`config.mk`:
```
export PLATFORM = asap7
export DESIGN_NAME = prog_modulo_counter
export DESIGN_NICKNAME = d
export VERILOG_FILES = /design/src/rtl/modcnt_pkg.sv /design/src/rtl/modcnt_next.sv /design/src/rtl/prog_modulo_counter.sv
export SDC_FILE = /design/constraint.sdc
export NUM_CORES = 1
export LEC_CHECK = 0
export BUFFER_PORTS_ARGS = -buffer_cell BUFx2_ASAP7_75t_R
export CAP_MARGIN = 20
export CORE_MARGIN = 0.5
export CORE_UTILIZATION = 50
export CORNER = TC
export CTS_CLUSTER_DIAMETER = 50
export DETAILED_ROUTE_END_ITERATION = 12
export HOLD_SLACK_MARGIN = 3.0
export PLACE_DENSITY_LB_ADDON = 0.1
export SLEW_MARGIN = 20
export SYNTH_ARGS = -nofsm -noshare
export SYNTH_HDL_FRONTEND = slang
export SYNTH_SLANG_ARGS = --single-unit
```
`constraint.sdc`:
```
# times in ps, capacitances in fF
create_clock -name clk_i -period 290 [get_ports clk_i]
set_input_delay 72.5 -clock clk_i [delete_from_list [all_inputs] [get_ports clk_i]]
set_output_delay 72.5 -clock clk_i [all_outputs]
set_load 2 [all_outputs]
```
`src/rtl/modcnt_pkg.sv`:
```
`default_nettype none
// +----------------------------------------------------------------------------+
// | Module      : modcnt_pkg                                                   |
// | Description : Shared constants, direction type and configuration check    |
// |               for the programmable modulo-N counter.                       |
// | Revision    : 1.0 - initial release                                        |
// +----------------------------------------------------------------------------+
package modcnt_pkg;

  // Smallest modulus the counter can hold; smaller loads are clamped to this.
  localparam int MODCNT_MIN_MOD   = 2;
  localparam int MODCNT_MIN_WIDTH = 2;
  localparam int MODCNT_MAX_WIDTH = 16;

  // Count direction as seen by the next-count generator.
  typedef enum logic {
    DIR_DN = 1'b0,
    DIR_UP = 1'b1
  } dir_e;

  // True when WIDTH and DEFAULT_MOD form a usable configuration.
  function automatic bit modcnt_cfg_ok(input int width, input int default_mod);
    if (width < MODCNT_MIN_WIDTH || width > MODCNT_MAX_WIDTH) begin
      return 1'b0;
    end
    if (default_mod < MODCNT_MIN_MOD) begin
      return 1'b0;
    end
    if (default_mod > ((1 << width) - 1)) begin
      return 1'b0;
    end
    return 1'b1;
  endfunction

endpackage : modcnt_pkg
`default_nettype wire

```
`src/rtl/modcnt_next.sv`:
```
`default_nettype none
// +----------------------------------------------------------------------------+
// | Module      : modcnt_next                                                  |
// | Description : Combinational next-count and wrap generator for a modulo-N   |
// |               counter. Up: 0..mod-1 then 0. Down: mod-1..0 then mod-1.     |
// | Revision    : 1.0 - initial release                                        |
// +----------------------------------------------------------------------------+
module modcnt_next
  import modcnt_pkg::*;
#(
  parameter int WIDTH = 4
) (
  input  logic [WIDTH-1:0] count_i,
  input  logic [WIDTH-1:0] mod_i,
  input  logic             dir_i,
  output logic [WIDTH-1:0] next_o,
  output logic             wrap_o
);

  // mod_i is never below 2, so this subtraction cannot underflow.
  logic [WIDTH-1:0] last_val;
  assign last_val = mod_i - WIDTH'(1);

  // Select the successor value and flag the wrap point for the current direction.
  always_comb begin
    next_o = count_i;
    wrap_o = 1'b0;
    if (dir_i == DIR_UP) begin
      wrap_o = (count_i == last_val);
      next_o = wrap_o ? '0 : (count_i + WIDTH'(1));
    end else begin
      wrap_o = (count_i == '0);
      next_o = wrap_o ? last_val : (count_i - WIDTH'(1));
    end
  end

endmodule : modcnt_next
`default_nettype wire

```
`src/rtl/prog_modulo_counter.sv`:
```
`default_nettype none
// +----------------------------------------------------------------------------+
// | Module      : prog_modulo_counter                                          |
// | Description : Run-time programmable modulo-N counter / clock-enable        |
// |               divider. Counts under en_i, wraps at the modulus, flags the  |
// |               terminal cycle on tc_o and toggles y_o on every wrap.        |
// |               Optional up/down counting via macro MODCNT_UPDOWN_EN, which  |
// |               adds the up_dn_i port (1 = up, 0 = down).                    |
// | Revision    : 1.0 - initial release                                        |
// +----------------------------------------------------------------------------+
module prog_modulo_counter
  import modcnt_pkg::*;
#(
  parameter int WIDTH       = 4,
  parameter int DEFAULT_MOD = 6
) (
  input  logic             clk_i,
  input  logic             rst_ni,
  input  logic             en_i,
  input  logic             load_i,
  input  logic [WIDTH-1:0] mod_in_i,
`ifdef MODCNT_UPDOWN_EN
  input  logic             up_dn_i,
`endif
  output logic [WIDTH-1:0] count_o,
  output logic [WIDTH-1:0] mod_o,
  output logic             tc_o,
  output logic             y_o
);

  // Reject unusable parameter sets at elaboration.
  generate
    if (!modcnt_cfg_ok(WIDTH, DEFAULT_MOD)) begin : g_cfg_err
      $fatal(1, "prog_modulo_counter: WIDTH must be 2..16 and DEFAULT_MOD 2..2^WIDTH-1");
    end
  endgenerate

  logic [WIDTH-1:0] count_q, count_d;
  logic [WIDTH-1:0] mod_q, mod_d;
  logic             y_q, y_d;

  logic             dir;
  logic [WIDTH-1:0] count_next;
  logic             wrap;
  logic [WIDTH-1:0] mod_clamped;

`ifdef MODCNT_UPDOWN_EN
  assign dir = up_dn_i;
`else
  assign dir = DIR_UP;
`endif

  modcnt_next #(
    .WIDTH (WIDTH)
  ) u_next (
    .count_i (count_q),
    .mod_i   (mod_q),
    .dir_i   (dir),
    .next_o  (count_next),
    .wrap_o  (wrap)
  );

  // Loaded moduli below the minimum are raised to it so mod_q-1 never underflows.
  assign mod_clamped = (mod_in_i < WIDTH'(MODCNT_MIN_MOD)) ? WIDTH'(MODCNT_MIN_MOD) : mod_in_i;

  // Next-state: load restarts the count without toggling; enable advances and toggles on wrap.
  always_comb begin
    count_d = count_q;
    mod_d   = mod_q;
    y_d     = y_q;
    if (load_i) begin
      mod_d   = mod_clamped;
      count_d = '0;
    end else if (en_i) begin
      count_d = count_next;
      if (wrap) begin
        y_d = ~y_q;
      end
    end
  end

  // State registers with asynchronous active-low reset.
  always_ff @(posedge clk_i or negedge rst_ni) begin
    if (!rst_ni) begin
      count_q <= '0;
      mod_q   <= WIDTH'(DEFAULT_MOD);
      y_q     <= 1'b0;
    end else begin
      count_q <= count_d;
      mod_q   <= mod_d;
      y_q     <= y_d;
    end
  end

  // Terminal count is high only in the cycle whose closing edge actually wraps.
  assign tc_o    = rst_ni & en_i & ~load_i & wrap;
  assign count_o = count_q;
  assign mod_o   = mod_q;
  assign y_o     = y_q;

endmodule : prog_modulo_counter
`default_nettype wire

```
==> results.yml <==
sta:
  max-slew-margin-rel: 0.853
  layout_setup_ws_ps: -45.9
  clock_skew_ps: 1.30
  finalCritPeriodShare: 1.16
  hold_violations: 0
  rsz0062_at_grt: "yes"
  slew_violations: 0
  tightest_slew_ps: 47.0
  max_freq_ghz: 2.98
  setup_violations: 1
  period_needed_ps: 336
floorplan:
  start_util: 0.542
  core_um2: 14.9
  dieHeight_um: 5.02
  num_rows: 14
  dieArea_um2: 25.2
  die_w_um: 5.02
  pin_count: 18
detailed_routing:
  post_drt_wl_per_cell_um: 1.07
  drc: 0
  first_iter_violations: 4
  wirelength_um: 130
  dr.pass1.iters: 2
  ant_nets: 0
  num_vias: 607
  drt-vias-per-instance: 4.98
pwr:
  p_leak_nw: 8.58
  power_uw: 97.4
  cellPowerDensity_nw_per_um2: 8430
  vdd_drop_max_uv: 2010
placement:
  portBuffers: 17
  dpl_cell_area_um2: 11.0
  placed_cells: 116
  finalWeightedCongestion: 0.527
  hpwl_um: 107
synth:
  synth_cells: 57
  ys.warnings.count: 1
  synth.area.top_cells: "DFFASRHQNx1 (42%), XNOR2x1 (6.5%), XNOR2x2 (6.0%)"
  ys_ff_latch: 9
  yosysTopAreaCell: "DFFASRHQNx1"
  synth_cell_types: 19
  synth.top_cell.area_share: 0.422
  seq_area_frac_synth: 0.422
  syn_area_per_cell_um2: 0.142
  synth_area_um2: 8.08
run_status:
  status: "finished with violations"
  violations: "setup timing"
grt:
  grt_pass1_vias: 578
  grt_pass1_wl_um: 232
  grt_max_degree: 11
  grt.total_usage: 0.0822
  overflow: 0
worst_setup_path:
  crit_buf_inv: 1
  slowest_stage: "DFFASRHQNx1"
  required_ps: 218
  critPathKind: "reg -> out"
  worstPathMaxFanout: 4
  path_cells: "XOR2x1, OR3x1, AO211x2, NOR2x1, AND2x2, BUFx6f"
  end_kind: "output pin"
  cp-start-kind: "flop"
  cp.arrival_ps: 263
  crit_path_max_incr_delay_ps: 74
  critical_path.top_delay_family: "flip-flops"
final_layout:
  final_common_cell: "BUFx2"
  diodes: 0
  final_cell_mix: "BUFx2 (20), INVx1 (10), DFFASRHQNx1 (9), TIEHIx1 (9), BUFx3 (8)"
  syn2layout_area_growth_pct: 43.0
  drive_gt1_frac: 0.457
  nets: 103
  design_area_um2: 11.5
  post-route-util: 0.775
  final.fill_count: 83
  instances_no_fill: 122
worst_hold_path:
  hold_path_class: "in -> async"
clocking:
  cts_buffers: 3
  cts_tree: "done"
  cts_max_path_buffers: 2
  cts.clk_slew.worst_paths_ps: 18
  ctsHoldBuffers: 0
  cts.htree.levels: 1
  cts_root_buf: "BUFx2"
  clk_latency_ps: 38
  cts_sinks: 9
job:
  maxCapViolCount: 0
-- repair_timing --
item / CTS / global route
pin swaps: 3 / 3
endpoints found under the setup margin: 1 / 1
resized for setup: 1 / 1
endpoints found under the hold margin: 0 / 0
setup buffers: 2 / 0
-- cells in the mapped netlist --
| cell type | n |
|---|---|
| OA21x2 | 2 |
| TIEHIx1 | 1 |
| AND2x2 | 5 |
| INVx2 | 1 |
| DFFASRHQNx1 | 9 |
| OR3x1 | 4 |
| AO211x2 | 1 |
| XNOR2x1 | 3 |
| AND3x1 | 3 |
| AO21x1 | 4 |
| XNOR2x2 | 3 |
| NAND3x1 | 1 |
| AND4x1 | 1 |
| XOR2x1 | 1 |
| NOR2x1 | 4 |
| AO21x2 | 1 |
| INVx1 | 10 |
| XOR2x2 | 1 |
| AO32x1 | 2 |
-- per-stage QoR --
stage | setup WS [ps] | setup TNS, ps | hold slack, ps
after floorplan | 8.81 | 0 | 45.8
after global placement | -10.8 | -10.8 | 58.4
after detailed placement | -14.0 | -14.0 | 60.6
after CTS | -43.9 | -43.9 | 30.7
after global routing | -52.5 | -52.5 | 29.6
final | -45.9 | -45.9 | 30.4
-- state kept, by name (all words and copies together), names as in the netlist --
signal   flops
mod_o        4
count_o      4
y_o          1
-- per-layer routing --
layer,vias up,global-route usage,share of wire,wire length (um)
M1,240,-,-,-
M3,40,0.137,0.44,57
M6,0,0,0,0
M4,10,0.0186,0.085,11
M7,-,0,0,0
M2,317,0.207,0.42,55
M5,0,0.0482,0.038,5
-- worst paths after layout --
check	end	from	cells after the start	slack (ps)
min in group clk_i	y_o	y_o	1	59
hold reg to reg	y_o	y_o	1	59
hold / removal	count_o[1]	rst_ni	1	30
setup reg to reg	count_o[2]	mod_o[1]	6	40
setup / recovery	tc_o	mod_o[1]	6	-46
max in group asynchronous	mod_o[1]	rst_ni	1	225
-- cell families (layout without fill, tap and decap cells) --
family,count (synthesis),after routing,share of synthesized area
compound gates,10,10,0.139
xor+xnor,8,8,0.166
buf+inv,11,40,0.0614
flops,9,9,0.422
other cells,1,9,0.00542
simple gates,18,18,0.206
-- where the power goes --
group	switching (mW)	internal [mW]	leakage (nW)
combinational	0.0158	0.0182	6.82
clock	0.0123	0.0139	0.273
sequential	0.00425	0.0329	1.48
total	0.0324	0.0650	8.58
-- area by class of cell --
class                   instances  area, um^2  share of cell area
well taps                      28       0.816              0.0707
inverters                      11       0.496              0.0429
tie cells                       9       0.394              0.0341
clock buffers                   4       0.292              0.0253
multi-input cells              36        4.13               0.357
repair buffers                 25        2.01               0.174
flip-flops and latches          9        3.41               0.295
Note: power is estimated with default switching activity, not from simulation.
